$ cat config.mk
export PLATFORM = asap7
export DESIGN_NAME = life_ctrl
export DESIGN_NICKNAME = d
export VERILOG_FILES = /design/src/rtl/game_pkg.sv /design/src/rtl/btn_sync_edge.sv /design/src/rtl/life_ctrl.sv
export SDC_FILE = /design/constraint.sdc
export NUM_CORES = 1
export LEC_CHECK = 0
export ABC_AREA = 1
export BUFFER_PORTS_ARGS = -buffer_cell BUFx2_ASAP7_75t_R
export CAP_MARGIN = 10
export CELL_PAD_IN_SITES_DETAIL_PLACEMENT = 1
export CELL_PAD_IN_SITES_GLOBAL_PLACEMENT = 2
export CORE_ASPECT_RATIO = 0.5
export CORE_MARGIN = 2
export CORE_UTILIZATION = 42
export CORNER = WC
export CTS_CLUSTER_SIZE = 8
export DETAILED_ROUTE_END_ITERATION = 6
export PLACE_DENSITY = 0.95
export REMOVE_ABC_BUFFERS = 1
export SYNTH_ARGS = -nofsm -noshare
export SYNTH_HDL_FRONTEND = slang
export SYNTH_SLANG_ARGS = --single-unit
$ cat constraint.sdc
# times in ps, capacitances in fF
create_clock -name sys_clk -period 650 [get_ports sys_clk]
set_input_delay 65 -clock sys_clk [delete_from_list [all_inputs] [get_ports sys_clk]]
set_output_delay 65 -clock sys_clk [all_outputs]
set_load 5 [all_outputs]
$ cat src/rtl/game_pkg.sv
// Shared game-control types and constants: state encoding, default frame counts, counter widths.
// Contents: game_state_e, LIVES_W, ANIM_W, INVULN_W, GO_WAIT_W, DEF_* frame-count defaults.
// Imported by life_ctrl and by any block that decodes game_state.
package game_pkg;

    localparam int LIVES_W   = 3;
    localparam int ANIM_W    = 8;
    localparam int INVULN_W  = 7;
    localparam int GO_WAIT_W = 7;

    localparam int DEF_INIT_LIVES      = 3;
    localparam int DEF_DEATH_FRAMES    = 48;
    localparam int DEF_INVULN_FRAMES   = 90;
    localparam int DEF_GAMEOVER_FRAMES = 120;

    typedef enum logic [2:0] {
        ST_IDLE      = 3'd0,
        ST_PLAY      = 3'd1,
        ST_DYING     = 3'd2,
        ST_RESPAWN   = 3'd3,
        ST_GAME_OVER = 3'd4
    } game_state_e;

endpackage

$ cat src/rtl/btn_sync_edge.sv
// Two-flop synchroniser for an asynchronous button, followed by a rising-edge pulse.
// Ports: clk_i, rst_ni (async active-low), btn_i (raw async), rise_o (one-cycle pulse).
// rise_o is high in the cycle after the second sync flop first sees the button high,
// so a consumer registering on rise_o changes state 3 clocks after the button rises.
module btn_sync_edge (
    input  logic clk_i,
    input  logic rst_ni,
    input  logic btn_i,
    output logic rise_o
);

    logic sync1_q;
    logic sync2_q;
    logic prev_q;

    always_ff @(posedge clk_i or negedge rst_ni) begin
        if (!rst_ni) begin
            sync1_q <= 1'b0;
            sync2_q <= 1'b0;
            prev_q  <= 1'b0;
        end else begin
            sync1_q <= btn_i;
            sync2_q <= sync1_q;
            prev_q  <= sync2_q;
        end
    end

    assign rise_o = sync2_q & ~prev_q;

endmodule

$ cat src/rtl/life_ctrl.sv
// Player-life and game-state controller: death detection, death sequence, respawn, game over.
// Ports: sys_clk, RST_N (async active-low), frame_tick, death_in, hazard_en, start_btn in;
//        lives, game_state, freeze, respawn, blink, anim_frame, game_over out (all registered).
// Start edges arriving in states that do not accept them are dropped, never queued.
module life_ctrl
    import game_pkg::*;
#(
    parameter int INIT_LIVES      = DEF_INIT_LIVES,
    parameter int DEATH_FRAMES    = DEF_DEATH_FRAMES,
    parameter int INVULN_FRAMES   = DEF_INVULN_FRAMES,
    parameter int GAMEOVER_FRAMES = DEF_GAMEOVER_FRAMES
) (
    input  logic               sys_clk,
    input  logic               RST_N,
    input  logic               frame_tick,
    input  logic               death_in,
    input  logic               hazard_en,
    input  logic               start_btn,
    output logic [LIVES_W-1:0] lives,
    output logic [2:0]         game_state,
    output logic               freeze,
    output logic               respawn,
    output logic               blink,
    output logic [ANIM_W-1:0]  anim_frame,
    output logic               game_over
);

    localparam logic [LIVES_W-1:0]   LIVES_LOAD = LIVES_W'(INIT_LIVES);
    localparam logic [ANIM_W-1:0]    ANIM_LAST  = ANIM_W'(DEATH_FRAMES - 1);
    localparam logic [INVULN_W-1:0]  INV_LOAD   = INVULN_W'(INVULN_FRAMES);
    localparam logic [GO_WAIT_W-1:0] WAIT_SAT   = GO_WAIT_W'(GAMEOVER_FRAMES);

    logic start_rise;

    btn_sync_edge u_start_sync (
        .clk_i  (sys_clk),
        .rst_ni (RST_N),
        .btn_i  (start_btn),
        .rise_o (start_rise)
    );

    game_state_e          state_q,   state_d;
    logic [LIVES_W-1:0]   lives_q,   lives_d;
    logic [INVULN_W-1:0]  inv_q,     inv_d;
    logic [ANIM_W-1:0]    anim_q,    anim_d;
    logic [GO_WAIT_W-1:0] wait_q,    wait_d;
    logic                 respawn_q, respawn_d;
    logic                 freeze_q;
    logic                 blink_q;
    logic                 game_over_q;

    always_comb begin
        state_d   = state_q;
        lives_d   = lives_q;
        inv_d     = inv_q;
        anim_d    = anim_q;
        wait_d    = wait_q;
        respawn_d = 1'b0;
        unique case (state_q)
            ST_IDLE: begin
                if (start_rise) begin
                    state_d   = ST_PLAY;
                    lives_d   = LIVES_LOAD;
                    inv_d     = '0;
                    respawn_d = 1'b1;
                end
            end
            ST_PLAY: begin
                // Invulnerability consumes the tick, so a hazard on that tick is ignored.
                if (frame_tick) begin
                    if (inv_q != '0) begin
                        inv_d = inv_q - 1'b1;
                    end else if (death_in && hazard_en) begin
                        state_d = ST_DYING;
                        anim_d  = '0;
                    end
                end
            end
            ST_DYING: begin
                if (frame_tick) begin
                    if (anim_q == ANIM_LAST) begin
                        if (lives_q != '0) begin
                            lives_d = lives_q - 1'b1;
                        end
                        if (lives_q <= LIVES_W'(1)) begin
                            state_d = ST_GAME_OVER;
                            wait_d  = '0;
                        end else begin
                            state_d   = ST_RESPAWN;
                            respawn_d = 1'b1;
                        end
                    end else begin
                        anim_d = anim_q + 1'b1;
                    end
                end
            end
            ST_RESPAWN: begin
                inv_d   = INV_LOAD;
                state_d = ST_PLAY;
            end
            ST_GAME_OVER: begin
                if (frame_tick && (wait_q != WAIT_SAT)) begin
                    wait_d = wait_q + 1'b1;
                end
                if (start_rise && (wait_q == WAIT_SAT)) begin
                    state_d = ST_IDLE;
                end
            end
            default: state_d = ST_IDLE;
        endcase
    end

    // Outputs are registered from next-state values so they line up with game_state.
    always_ff @(posedge sys_clk or negedge RST_N) begin
        if (!RST_N) begin
            state_q     <= ST_IDLE;
            lives_q     <= '0;
            inv_q       <= '0;
            anim_q      <= '0;
            wait_q      <= '0;
            respawn_q   <= 1'b0;
            freeze_q    <= 1'b1;
            blink_q     <= 1'b0;
            game_over_q <= 1'b0;
        end else begin
            state_q     <= state_d;
            lives_q     <= lives_d;
            inv_q       <= inv_d;
            anim_q      <= anim_d;
            wait_q      <= wait_d;
            respawn_q   <= respawn_d;
            freeze_q    <= (state_d != ST_PLAY);
            blink_q     <= (state_d == ST_PLAY) && (inv_d != '0) && inv_d[2];
            game_over_q <= (state_d == ST_GAME_OVER);
        end
    end

    assign lives      = lives_q;
    assign game_state = state_q;
    assign freeze     = freeze_q;
    assign respawn    = respawn_q;
    assign blink      = blink_q;
    assign anim_frame = anim_q;
    assign game_over  = game_over_q;

endmodule

Yosys cells after proc, flatten, opt, wreduce, memory -nomap -nowiden
Index checks and enable logic that the tools add are counted.
{"block": "op_classes", "mux": 34, "addsub": 4, "bitwise": 2, "n_lt_le_gt_ge": 1, "n_eq_ne": 20, "n_reduce_logical": 15}
{"operator": "7-bit 2-to-1 mux", "n": 7}
{"operator": "8-bit 2-to-1 mux", "n": 5}
{"operator": "3-bit 2-to-1 mux", "n": 12}
{"operator": "7-bit one-hot mux with 3 select lines", "n": 1}
{"operator": "2-bit != test (second input constant)", "n": 10}
{"operator": "8-bit one-hot mux with 2 select lines", "n": 1}
{"operator": "3-bit one-hot mux with 5 select lines", "n": 1}
{"operator": "7-bit one-hot mux with 2 select lines", "n": 1}
{"operator": "7-bit nonzero test", "n": 2}
{"operator": "5-bit AND reduction", "n": 2}
{"operator": "8-bit by 1-bit adder with 8-bit output (second input constant)", "n": 1}
{"operator": "8-bit by 6-bit == test with 1-bit output (second input constant)", "n": 1}
{"operator": "7-bit by 1-bit adder with 7-bit output (second input constant)", "n": 1}
{"operator": "7-bit == test (second input constant)", "n": 1}
{"operator": "7-bit != test (second input constant)", "n": 1}
{"operator": "7-bit by 1-bit subtractor with 7-bit output (second input constant)", "n": 1}
{"operator": "3-bit by 1-bit == test with 1-bit output (second input constant)", "n": 2}
{"operator": "3-bit by 2-bit == test with 1-bit output (second input constant)", "n": 2}
{"operator": "3-bit == test (second input constant)", "n": 2}
{"operator": "3-bit one-hot mux with 2 select lines", "n": 1}
{"operator": "6-bit AND reduction", "n": 1}
{"operator": "2-bit nonzero test", "n": 3}
{"operator": "1-bit logical AND", "n": 5}
{"operator": "1-bit 2-to-1 mux", "n": 4}
{"operator": "other kinds (8)", "n": 8}
{"block": "totals", "out_inout_bits": 18, "in_bits": 6, "register_bits": 35}

Depth between registers and ports, before layout
Gate-level depths: netlist (run 1).
{"block": "logic_depth", "word_depth": 8, "mapped_depth": 9, "depth_no_buf": 9}

Modules after synthesis
Synthesis (run 1) repeated with hierarchy kept, for this count alone.
{"block": "hier_totals", "hier_cells": 254, "hier_area_um2": 34.700}
{"mod": "life_ctrl", "instances": 1, "seq_area_each_um2": 11.751, "cells_each": 246, "area_per_inst_um2": 33.213}
{"mod": "btn_sync_edge", "instances": 1, "seq_area_each_um2": 1.137, "cells_each": 8, "area_per_inst_um2": 1.487}

Worst setup path before layout (run 1)
No wires, ideal clock.
{"block": "synth_timing", "path_kind": "register -> register", "from": "reg state_q[1], in the netlist game_state[1]", "to": "reg anim_q[0], in the netlist anim_frame[0]", "required_time_ps": 613.4, "synth_period_minus_slack_ps": 423.3, "setup_time_ps": 36.6, "path_stages_with_launch": 10, "arrival_time_ps": 386.7, "path_slack_ps": 226.7, "path_cell_list": "DFFASRHQNx1 INVx5 AND3x1 BUFx6f INVx8 AOI21x1 INVx2 AO21x1 BUFx6f OAI21x1"}
{"block": "synth_between", "elab_chain_cells": 3, "word_cells_on_any_way": 10}
{"item": "from (decl)", "line": "life_ctrl.sv:42", "source": "game_state_e state_q, state_d;"}
{"item": "from (signal assigned)", "line": "life_ctrl.sv:126", "source": "state_q <= state_d;"}
{"item": "3-bit by 2-bit == test with 1-bit output or 3-bit by 1-bit == test with 1-bit output (tied branches)", "line": "life_ctrl.sv:59", "source": "unique case (state_q)"}
{"item": "2-bit != test (no source line) or 2-bit nonzero test (tied branches)"}
{"item": "6-bit AND reduction (no source line)"}
{"item": "to (signal assigned)", "line": "life_ctrl.sv:129", "source": "anim_q <= anim_d;"}
{"item": "to (decl)", "line": "life_ctrl.sv:45", "source": "logic [ANIM_W-1:0] anim_q, anim_d;"}
Several ways; a longest one is shown, not always the timed one.
A chain may end at the register's enable or synchronous reset.

Final worst setup path (run 1)
Ends and elaborated chain as after synthesis.

==> results.txt, run 1 <==
----------------------------------------------------
[Status]
  Outcome ... finished, final reports clean

[Setup path]
  R2r worst-path depth ... 7
  Worst setup path category ... flip-flop to flip-flop
  Endpoint class of the critical path ... flip-flop
  Arr. time, crit path ... 559 ps
  Type of origin of the critical path ... flip-flop
  CP Launch Point ... game_state[1]
  Required time at the worst-slack endpoint ... 694 ps
  Maximum net fanout on the critical path ... 9
  Register-to-register setup slack ... 135 ps
  Capturing point of the worst reg2reg path ... anim_frame[0]
  Critical R2R Launch ... game_state[1]

[Routing]
  Total length of routed M4 wires ... 38 um
  M3 WL ... 304 um
  Post-DR wirelength/cell ... 1.77 um
  DRC ... 0
  Post-detailed-route count of antenna-violating nets ... 0
  Detailed-router iteration count before antenna repair ... 2
  First-iteration detailed-routing DRC count ... 62
  M2 wire length ... 241 um
  Post-Route WL ... 604 um
  Count of vias placed by the detailed router ... 2158
  Vias per cell ... 6.31

[Clock tree]
  Clock Sinks ... 34
  Clk root buf ... BUFx4_ASAP7_75t_R
  Number of buffers inserted to repair setup after CTS ... 0
  H-tree lvl count ... 2
  Number of buffers created by CTS ... 5
  CTS Buffer Depth ... 2
  Clk Latency, worst-skew pair ... 79 ps
  TritonCTS clock tree ... done
  Clock slew at reported path FFs ... 33 ps

[STA]
  Max-slew headroom at the worst pin ... 0.419
  Final-layout worst hold slack ... 11.2 ps
  Number of pins with negative max-slew slack in the final report ... 0
  Final TNS setup ... 0 ps
  Setup skew after layout ... 5.29 ps
  Maximum clock rate ... 1.94 GHz
  Worst-margin pin slew ... 186 ps
  Crit share post-route ... 0.792
  Shortest period the worst path allows ... 515 ps
  Worst Setup Slack, final ... 135 ps
  Final setup violation count ... 0
  Final hold violation count ... 0
  RSZ-0062 raised after global routing ... false

[Place]
  Estimated wirelength of the detail-placed design ... 486 um
  Global placement routability congestion ... 0.540
  Setup Slack @ Placement ... 139 ps
  Total placed instance area ... 35.3 um^2
  Count of input and output buffers ... 23

[Die]
  Number of rows in the core area ... 22
  IO Count ... 24
  Floorplan Core Area ... 72.2 um^2
  Die area ... 164 um^2
  Floorplan die width ... 16.2 um
  DIE HEIGHT ... 10.1 um
  Initial cell density of the core ... 0.436

[Finish]
  Antenna diode instance count ... 0
  Fin nets ... 303
  Share of layout cells above drive strength 1 ... 0.218
  Most frequent cells in the layout ... INVx1_ASAP7_75t_R (35), NAND2x1_ASAP7_75t_R (35), DFFASRHQNx1_ASAP7_75t_R (34), TIEHIx1_ASAP7_75t_R (34), OAI21x1_ASAP7_75t_R (29)
  Area growth from synthesis to final layout ... 16.1%
  Area of all placed cells without fillers ... 36.5 um^2

[Synthesis]
  Share of synthesized cell area in full adder, half adder and majority cells ... 0
  Cell taking the most area after synthesis ... DFFASRHQNx1_ASAP7_75t_R
  Synth Flop Type ... DFFASRHQNx1_ASAP7_75t_R
  Proportion of register bits with asynchronous set or reset after synthesis ... 1.00
  Post-synthesis average cell area ... 0.133 um^2
  Top cells by area in the synthesized netlist ... DFFASRHQNx1_ASAP7_75t_R (41%), OAI21x1_ASAP7_75t_R (11%), NAND2x1_ASAP7_75t_R (9.7%)
  Number of warnings reported in the yosys synthesis log ... 1
  Main combinational cell family by area after synthesis ... simple AND/OR/NAND/NOR gates
  Share of the synthesized area in compound gates (AO/OA/AOI/OAI) ... 0.220
  Netlist area before placement ... 31.4 um^2
  Count of mapped cells out of synthesis ... 236
  Portion of the post-synthesis area used by sequential elements ... 0.410
  Flip-flop and latch count after synthesis ... 34
  Distinct cell type count of the synthesized netlist ... 28
  Simple-Gate Fraction of Synth Area ... 0.242
  Top cell type's share of synthesized area ... 0.410
  Post-synthesis share of cell area spent on xor and xnor gates ... 0.0408

[Min path]
  Hold Crit Class ... input pin to flip-flop
  Critical hold path startpoint ... start_btn
  WHS Endpoint ... u_start_sync.sync1_q
  Worst hold stages ... 2

[Pwr]
  Total power density per cell area ... 6320 mW/mm^2
  Internal Pwr Total ... 131 uW
  Max IR drop VDD ... 0.00240 V
  Sequential share of power ... 0.327
  Clock network power share ... 0.170
  P_sw ... 99.1 uW
  Sw Ratio ... 0.429
  Static Leak ... 0.400 uW
  Comb power frac ... 0.502

[Global routing]
  Pin count of the biggest net entering global routing ... 22
  GRT Total Usage ... 0.0466
  Wire length of the first global-routing pass ... 992 um
  Via count of the first global-routing pass ... 2131
  GRT overflow ... 0

[Run]
  Max-Cap Viols ... 0

----------------------------------------------------
## flip-flops by register name (all words and copies together), names as in the netlist
| register | count |
|---|---|
| u_start_sync.prev_q | 1 |
| u_start_sync.sync1_q | 1 |
| u_start_sync.sync2_q | 1 |
| inv_q | 7 |
| lives | 3 |
| anim_frame | 8 |
| freeze | 1 |
| respawn | 1 |
| game_over | 1 |
| blink | 1 |
| game_state | 2 |
| wait_q | 7 |
## cell type report
| class | count | area, um^2 |
|---|---|---|
| Clock buffer | 8 | 1.04 |
| Fill cell | 513 | 35.6 |
| Inverter | 43 | 2.13 |
| Multi-Input combinational cell | 153 | 15.8 |
| Sequential cell | 34 | 12.9 |
| Tap cell | 44 | 1.28 |
| Tie cell | 34 | 1.49 |
| Timing Repair Buffer | 26 | 1.90 |
## synthesized netlist by cell type, types with 2 or more instances
| cell type | count |
|---|---|
| INVx2_ASAP7_75t_R | 6 |
| OA21x2_ASAP7_75t_R | 4 |
| BUFx6f_ASAP7_75t_R | 3 |
| AOI21x1_ASAP7_75t_R | 8 |
| AND3x1_ASAP7_75t_R | 6 |
| XOR2x2_ASAP7_75t_R | 6 |
| OAI22x1_ASAP7_75t_R | 4 |
| AO21x1_ASAP7_75t_R | 17 |
| OR3x1_ASAP7_75t_R | 5 |
| NAND2x1_ASAP7_75t_R | 35 |
| AND2x2_ASAP7_75t_R | 7 |
| NAND3x1_ASAP7_75t_R | 3 |
| BUFx2_ASAP7_75t_R | 2 |
| DFFASRHQNx1_ASAP7_75t_R | 34 |
| NOR2x1_ASAP7_75t_R | 20 |
| XNOR2x2_ASAP7_75t_R | 2 |
| OAI21x1_ASAP7_75t_R | 29 |
| INVx1_ASAP7_75t_R | 35 |
## how the worst max path moves through the flow
stage               cells past startpoint            end  slack, ps
global route                            7  anim_frame[0]        122
finish                                  7  anim_frame[0]        135
detailed placement                      7  anim_frame[3]        139
CTS                                     7  anim_frame[0]        137
global placement                        7  anim_frame[6]        150
floorplan                               7  anim_frame[0]        159
## cell families (layout without fill, tap and decap cells)
group,after synthesis,count (layout)
other,1,34
and+or+nand+nor,82,82
AOI/OAI and AO/OA,63,63
xor gates and xnor gates,8,8
buffers and inverters,48,77
DFF,34,34
## metrics by stage
step / total power [uW] / util / std cells
floorplan: 174 / - / 264
global placement: 191 / 0.490 / 332
detailed placement: 194 / 0.490 / 332
CTS: 233 / 0.506 / 342
global route: 240 / 0.506 / 342
finish: 231 / 0.506 / 342
## worst max-delay path: stages (launching register included)
cell	delay [ps]
DFFASRHQNx1_ASAP7_75t_R	136
INVx5_ASAP7_75t_R	24
AND3x1_ASAP7_75t_R	114
INVx8_ASAP7_75t_R	34
AOI21x1_ASAP7_75t_R	37
INVx2_ASAP7_75t_R	17
AO21x1_ASAP7_75t_R	78
OAI21x1_ASAP7_75t_R	34
## layer usage
layer  part of all wire  global-route usage  vias to the layer above
M3                 0.50              0.0984                       76
M4                0.063              0.0143                       19
M7                    0                   0                        -
M1                    -                   -                      832
M2                 0.40               0.100                     1231
M6                    0                   0                        0
M5                0.033              0.0124                        0
## power groups by stage
| stage | logic (uW) | registers, uW | clock network [uW] |
|---|---|---|---|
| after global placement | 115 | 76.3 | 0 |
| after detailed placement | 117 | 76.9 | 0 |
| after floorplan | 98.6 | 75.3 | 0 |
| after global routing | 122 | 76.8 | 40.8 |
| after CTS | 117 | 75.7 | 39.7 |
| final | 116 | 75.5 | 39.3 |
## what timing repair did
action | in CTS | in global routing
gates resized for setup | 0 | 0
endpoints found under the hold margin | 13 | 0
hold buffers | 2 | 0
(Power assumes the default switching activity.)
==> run 2, diff against run 1 <==
ABC_AREA = 0   (was 1)
CORE_UTILIZATION = 35   (was 42)
PLACE_DENSITY = 0.89   (was 0.95)
clock period = 417 ps   (was 650 ps; I/O delays follow)
==> results.txt, run 2 <==
----------------------------------------------------
[STA]
  Worst-margin pin slew ... 188 ps (+2.37 ps)
  Final hold violation count ... 0 (unchanged)
  Final TNS setup ... 0 ps (unchanged)
  Crit share post-route ... 0.984 (+0.191)
  RSZ-0062 raised after global routing ... true
  Number of pins with negative max-slew slack in the final report ... 0 (unchanged)
  Maximum clock rate ... 2.44 GHz (+26%)
  Final setup violation count ... 0 (unchanged)
  Setup skew after layout ... 5.43 ps (+0.133 ps)
  Final-layout worst hold slack ... 10.9 ps (-0.293 ps)
  Shortest period the worst path allows ... 410 ps (-105 ps)
  Max-slew headroom at the worst pin ... 0.412 (-0.00742)

[Synthesis]
  Proportion of register bits with asynchronous set or reset after synthesis ... 1.00 (unchanged)
  Cell taking the most area after synthesis ... DFFASRHQNx1_ASAP7_75t_R
  Post-synthesis average cell area ... 0.133 um^2 (-0.40%)
  Top cells by count, synth ... DFFASRHQNx1_ASAP7_75t_R (34), INVx1_ASAP7_75t_R (33), AO21x1_ASAP7_75t_R (26)
  Portion of the post-synthesis area used by sequential elements ... 0.456 (+0.0461)
  Top cells by area in the synthesized netlist ... DFFASRHQNx1_ASAP7_75t_R (46%), AO21x1_ASAP7_75t_R (8.0%), INVx1_ASAP7_75t_R (5.1%)
  Netlist area before placement ... 28.3 um^2 (-10%)
  Count of mapped cells out of synthesis ... 213 (-9.7%)
  Distinct cell type count of the synthesized netlist ... 28 (unchanged)
  Top cell type's share of synthesized area ... 0.456 (+0.0461)
  Number of warnings reported in the yosys synthesis log ... 1 (unchanged)
  Flip-flop and latch count after synthesis ... 34 (unchanged)
  Synth Flop Type ... DFFASRHQNx1_ASAP7_75t_R
  Most used standard cell by instance count after synthesis ... DFFASRHQNx1_ASAP7_75t_R

[Clock tree]
  Number of buffers created by CTS ... 5 (unchanged)
  H-tree lvl count ... 2 (unchanged)
  Clock Sinks ... 34 (unchanged)
  Clk root buf ... BUFx4_ASAP7_75t_R
  TritonCTS clock tree ... done
  Clock slew at reported path FFs ... 32 ps (-2 ps)
  Clk Latency, worst-skew pair ... 80 ps (about the same)
  CTS Buffer Depth ... 2 (unchanged)

[Global routing]
  Wire length of the first global-routing pass ... 1040 um (+4.7%)
  GRT Total Usage ... 0.0460 (-0.000672)
  Via count of the first global-routing pass ... 2168 (+1.7%)
  GRT overflow ... 0 (unchanged)
  Pin count of the biggest net entering global routing ... 27 (+23%)

[Finish]
  Area of all placed cells without fillers ... 35.1 um^2 (-3.9%)
  Most frequent cells in the layout ... BUFx2_ASAP7_75t_R (53), DFFASRHQNx1_ASAP7_75t_R (34), TIEHIx1_ASAP7_75t_R (34)
  Area growth from synthesis to final layout ... 24.1%
  Number of flip-flops in the largest register ... 8 (unchanged)
  Antenna diode instance count ... 0 (unchanged)
  Number of filler cells placed in the layout ... 535 (+4.3%)
  Non-Filler Instances ... 341 (-0.29%)
  Commonest non-fill, non-tap cell in the layout ... BUFx2_ASAP7_75t_R
  Share of layout cells above drive strength 1 ... 0.283 (+0.0647)
  Fin nets ... 302 (-0.33%)

[Setup path]
  Required time at the worst-slack endpoint ... 471 ps (-223 ps)
  Type of origin of the critical path ... flip-flop
  Critical R2R Launch ... anim_frame[2]
  Capturing point of the worst reg2reg path ... anim_frame[3]
  Maximum net fanout on the critical path ... 8 (-1)
  CP Launch Point ... anim_frame[2]
  Endpoint class of the critical path ... flip-flop
  R2r worst-path depth ... 5 (-2)
  Register-to-register setup slack ... 7 ps (-128 ps)
  Worst setup path category ... flip-flop to flip-flop
  Arr. time, crit path ... 465 ps (-94 ps)
  Critical Path Sink ... anim_frame[3]

[Place]
  Count of input and output buffers ... 23 (unchanged)
  Total placed instance area ... 33.8 um^2 (-4.5%)
  Total placed cells including tap cells ... 329 (-0.90%)
  Estimated wirelength of the detail-placed design ... 495 um (+1.9%)
  Global placement routability congestion ... 0.578 (+7.0%)

[Die]
  Floorplan die width ... 16.7 um (+2.9%)
  DIE HEIGHT ... 10.4 um (+2.3%)
  Floorplan Core Area ... 75.1 um^2 (+4.0%)
  Initial cell density of the core ... 0.377 (-0.0591)
  Die area ... 173 um^2 (+5.3%)
  Number of rows in the core area ... 22 (unchanged)
  IO Count ... 24 (unchanged)

[Routing]
  Post-DR wirelength/cell ... 1.85 um (+4.9%)
  Vias per cell ... 6.56 (+3.9%)
  DRC ... 0 (unchanged)
  Post-Route WL ... 632 um (+4.6%)
  Detailed-router iteration count before antenna repair ... 3 (+1)
  Count of vias placed by the detailed router ... 2236 (+3.6%)
  Post-detailed-route count of antenna-violating nets ... 0 (unchanged)
  First-iteration detailed-routing DRC count ... 90 (+45%)

[Pwr]
  Total power density per cell area ... 6620 mW/mm^2 (+4.7%)
  Max IR drop VDD ... 0.00276 V (+15%)
  Static Leak ... 0.380 uW (-4.9%)

[Status]
  Outcome ... finished, final reports clean

[Run]
  Max-Cap Viols ... 0 (unchanged)

[Min path]
  Hold Crit Class ... input pin to asynchronous set/reset pin

----------------------------------------------------
## run 2: what timing repair did
action / in CTS / in global routing
hold endpoints to repair: 25 / 0
gates resized for setup: 0 / 2
pin swaps: 3 / 9
hold buffers: 3 / 0
setup endpoints to repair: 2 / 9
setup buffers: 0 / 1
## run 2: per-layer routing
layer  wire (um)  vias up  global-route usage
M7             0        -                   0
M6             0        0                   0
M5            19        0              0.0153
M4            51       19              0.0184
M3           301      102              0.0874
M2           259     1253               0.103
M1             -      862                   -
## run 2: how the worst min path moves through the flow
stage / endpoint / slack (ps) / depth (start not counted) / start
4_1_cts: u_start_sync.sync1_q / 9 / 3 / start_btn
2_1_floorplan: freeze / -1 / 0 / RST_N
6_report: wait_q[0] / 11 / 2 / RST_N
5_1_grt: u_start_sync.sync1_q / 7 / 3 / start_btn
3_3_place_gp: u_start_sync.sync1_q / 48 / 1 / start_btn
3_5_place_dp: u_start_sync.sync1_q / 49 / 1 / start_btn
## run 2: cell type report
cell class | count | area, um^2 | share of cell area
tap | 44 | 1.28 | 0.0366
tie | 34 | 1.49 | 0.0424
multi-input combinational | 134 | 13.0 | 0.371
clock buffer | 8 | 0.962 | 0.0274
sequential | 34 | 12.9 | 0.367
timing repair buffer | 53 | 3.94 | 0.112
inverter | 34 | 1.50 | 0.0428
## run 2: logic make-up (layout without fill, tap and decap cells)
kind of cell,Yosys count,after routing,share of synthesized area
simple gates,80,80,0.263
flops,34,34,0.456
xor+xnor,1,1,0.00567
other cells,1,34,0.00155
compound gates,53,53,0.193
buf+inv,44,95,0.0815
## run 2: through the flow
stage | setup slack [ps] | power, uW | utilization
finish | 6.83 | 232 | 0.468
global route | -7.77 | 242 | 0.468
CTS | 0.0657 | 234 | 0.466
detailed placement | 2.17 | 176 | 0.450
global placement | 8.94 | 174 | 0.450
floorplan | -59.9 | 155 | -
## run 2: power by group
part           switching (uW)  internal [uW]  total (uW)
clock network            24.7           32.8        57.6
logic                    50.2           40.5        91.0
registers                11.0           72.6        83.7
total                    86.0            146         232
## run 2: critical path, cell delays in order (launching register included)
cell and delay, ps:
DFFASRHQNx1_ASAP7_75t_R 99, OR4x1_ASAP7_75t_R 71, OR4x1_ASAP7_75t_R 84, AOI21x1_ASAP7_75t_R 57
AO21x1_ASAP7_75t_R 39, AO32x1_ASAP7_75t_R 35
==> run 3, diff against run 2 <==
CTS_BUF_LIST = BUFx8_ASAP7_75t_R BUFx16f_ASAP7_75t_R   (was not set)
==> results.txt, run 3 (synthesis results as in run 2) <==
----------------------------------------------------
[Clock tree]
  Clk Latency, worst-skew pair ... 67 ps (-13 ps)
  H-tree lvl count ... 2 (unchanged)
  Clock Sinks ... 34 (unchanged)
  Clock slew at reported path FFs ... 21 ps (-10 ps)
  CTS Buffer Depth ... 2 (unchanged)
  TritonCTS clock tree ... done
  Clk root buf ... BUFx8_ASAP7_75t_R
  Number of buffers created by CTS ... 5 (unchanged)

[Finish]
  Utilization after layout ... 0.470 (+0.00272)
  Share of layout cells above drive strength 1 ... 0.282 (-0.000949)
  Number of flip-flops in the largest register ... 8 (unchanged)
  Antenna diode instance count ... 0 (unchanged)
  Fin nets ... 303 (+0.33%)
  Non-Filler Instances ... 342 (+0.29%)
  Commonest non-fill, non-tap cell in the layout ... BUFx2_ASAP7_75t_R
  Area growth from synthesis to final layout ... 24.9%
  Most frequent cells in the layout ... BUFx2_ASAP7_75t_R (53), INVx1_ASAP7_75t_R (34), DFFASRHQNx1_ASAP7_75t_R (34), TIEHIx1_ASAP7_75t_R (34), AO21x1_ASAP7_75t_R (26)

[Place]
  Global placement routability congestion ... 0.578 (unchanged)
  Count of input and output buffers ... 23 (unchanged)
  Total placed cells including tap cells ... 329 (unchanged)
  Estimated wirelength of the detail-placed design ... 495 um (unchanged)

[Routing]
  Total length of routed M4 wires ... 47 um (-7.8%)
  DRC ... 0 (unchanged)
  Post-DR wirelength/cell ... 1.86 um (+0.34%)
  First-iteration detailed-routing DRC count ... 79 (-12%)
  Post-detailed-route count of antenna-violating nets ... 0 (unchanged)
  M3 WL ... 305 um (+1.3%)
  Detailed-router iteration count before antenna repair ... 4 (+1)
  Count of vias placed by the detailed router ... 2234 (-0.089%)
  Vias per cell ... 6.53 (-0.38%)
  M2 wire length ... 261 um (+0.77%)
  Post-Route WL ... 636 um (+0.63%)

[Setup path]
  Type of origin of the critical path ... flip-flop
  WP buf/inv ... 0 (unchanged)
  Required time at the worst-slack endpoint ... 456 ps (-15 ps)
  Critical-path cell list ... OR4x1 -> OR4x1 -> AOI21x1 -> AO21x1 -> AO32x1
  Cell at the slowest stage of the critical path ... DFFASRHQNx1_ASAP7_75t_R
  Crit-path max cell delay ... 96 ps (-4 ps)
  Worst path top cell family by delay ... simple AND/OR/NAND/NOR gates
  Arr. time, crit path ... 449 ps (-15 ps)
  Worst setup path category ... flip-flop to flip-flop
  Maximum net fanout on the critical path ... 8 (unchanged)
  Endpoint class of the critical path ... flip-flop
  Most used cell along the critical path ... OR4x1_ASAP7_75t_R

[Run]
  Max-Cap Viols ... 0 (unchanged)

[Die]
  Number of rows in the core area ... 22 (unchanged)
  Die area ... 173 um^2 (unchanged)
  DIE HEIGHT ... 10.4 um (unchanged)
  Initial cell density of the core ... 0.377 (unchanged)
  Floorplan die width ... 16.7 um (unchanged)
  IO Count ... 24 (unchanged)
  Floorplan Core Area ... 75.1 um^2 (unchanged)

[STA]
  Number of pins with negative max-slew slack in the final report ... 0 (unchanged)
  Final TNS setup ... 0 ps (unchanged)
  Worst-margin pin slew ... 186 ps (-2.07 ps)
  Final hold violation count ... 0 (unchanged)
  Setup skew after layout ... 2.93 ps (-2.49 ps)
  Maximum clock rate ... 2.44 GHz (+0.12%)
  Shortest period the worst path allows ... 410 ps (-0.503 ps)
  Crit share post-route ... 0.982 (-0.00121)
  Max-slew headroom at the worst pin ... 0.419 (+0.00648)
  Final setup violation count ... 0 (unchanged)
  RSZ-0062 raised after global routing ... true

[Status]
  Outcome ... finished, final reports clean

[Min path]
  Hold Crit Class ... input pin to asynchronous set/reset pin

[Global routing]
  Via count of the first global-routing pass ... 2165 (-0.14%)
  Pin count of the biggest net entering global routing ... 27 (unchanged)
  GRT Total Usage ... 0.0460 (about the same)
  GRT overflow ... 0 (unchanged)
  Wire length of the first global-routing pass ... 1040 um (-0.38%)

[Pwr]
  Total power density per cell area ... 6790 mW/mm^2 (+2.6%)
  Max IR drop VDD ... 0.00266 V (-3.6%)
  Static Leak ... 0.384 uW (+1.0%)

----------------------------------------------------
run 3: cell types whose count changed in the layout (fill, tap and decap cells not counted):
cell / delta
BUFx10_ASAP7_75t_R: -1
INVx2_ASAP7_75t_R: +1
BUFx4_ASAP7_75t_R: -5
BUFx6f_ASAP7_75t_R: -1
BUFx8_ASAP7_75t_R: +5
INVx1_ASAP7_75t_R: +1
BUFx3_ASAP7_75t_R: +1
run 3: layer usage:
| layer | GRT usage | share of wire |
|---|---|---|
| M7 | 0 | 0 |
| M6 | 0 | 0 |
| M5 | 0.0174 | 0.033 |
| M4 | 0.0177 | 0.074 |
| M3 | 0.0874 | 0.48 |
| M2 | 0.102 | 0.41 |
run 3: where the power goes:
part           switching, uW  internal, uW  leakage (uW)
registers               11.0          73.0        0.0731
clock network           26.0          38.9        0.0209
logic                   50.0          40.4         0.290
run 3: layout make-up:
type                    count  area (um^2)
flip-flops and latches     34         12.9
fillers                   534         39.8
clock inverters             2        0.102
tie cells                  34         1.49
repair buffers             54         3.95
inverters                  34         1.50
clock buffers               6         1.05
multi-input cells         134         13.0
well taps                  44         1.28
run 3: repair_timing:
action	in CTS	in global routing
hold endpoints to repair	1	0
resized for setup	0	1
endpoints found under the setup margin	0	9
setup buffers	0	3
hold buffers	2	0
run 3: final timing paths:
check                                startpoint                   end  slack [ps]  cells past startpoint
min                                       RST_N  u_start_sync.sync2_q           7                      1
min in group sys_clk                  start_btn  u_start_sync.sync1_q          27                      3
max                               anim_frame[1]         anim_frame[3]           7                      5
max in group asynchronous                 RST_N         anim_frame[5]         291                      2
min reg2reg                u_start_sync.sync1_q  u_start_sync.sync2_q          69                      1
max reg2reg                       anim_frame[1]         anim_frame[3]           7                      5
run 3: metrics by stage:
step	cell area (um^2)	setup WS, ps	total power [uW]	hold WS [ps]
floorplan	28.9	-59.9	155	-1.14
global placement	33.8	8.94	174	48.5
detailed placement	33.8	2.17	176	48.6
CTS	35.1	0.415	242	8.41
global route	35.3	-7.87	250	11.9
finish	35.3	7.33	240	6.67
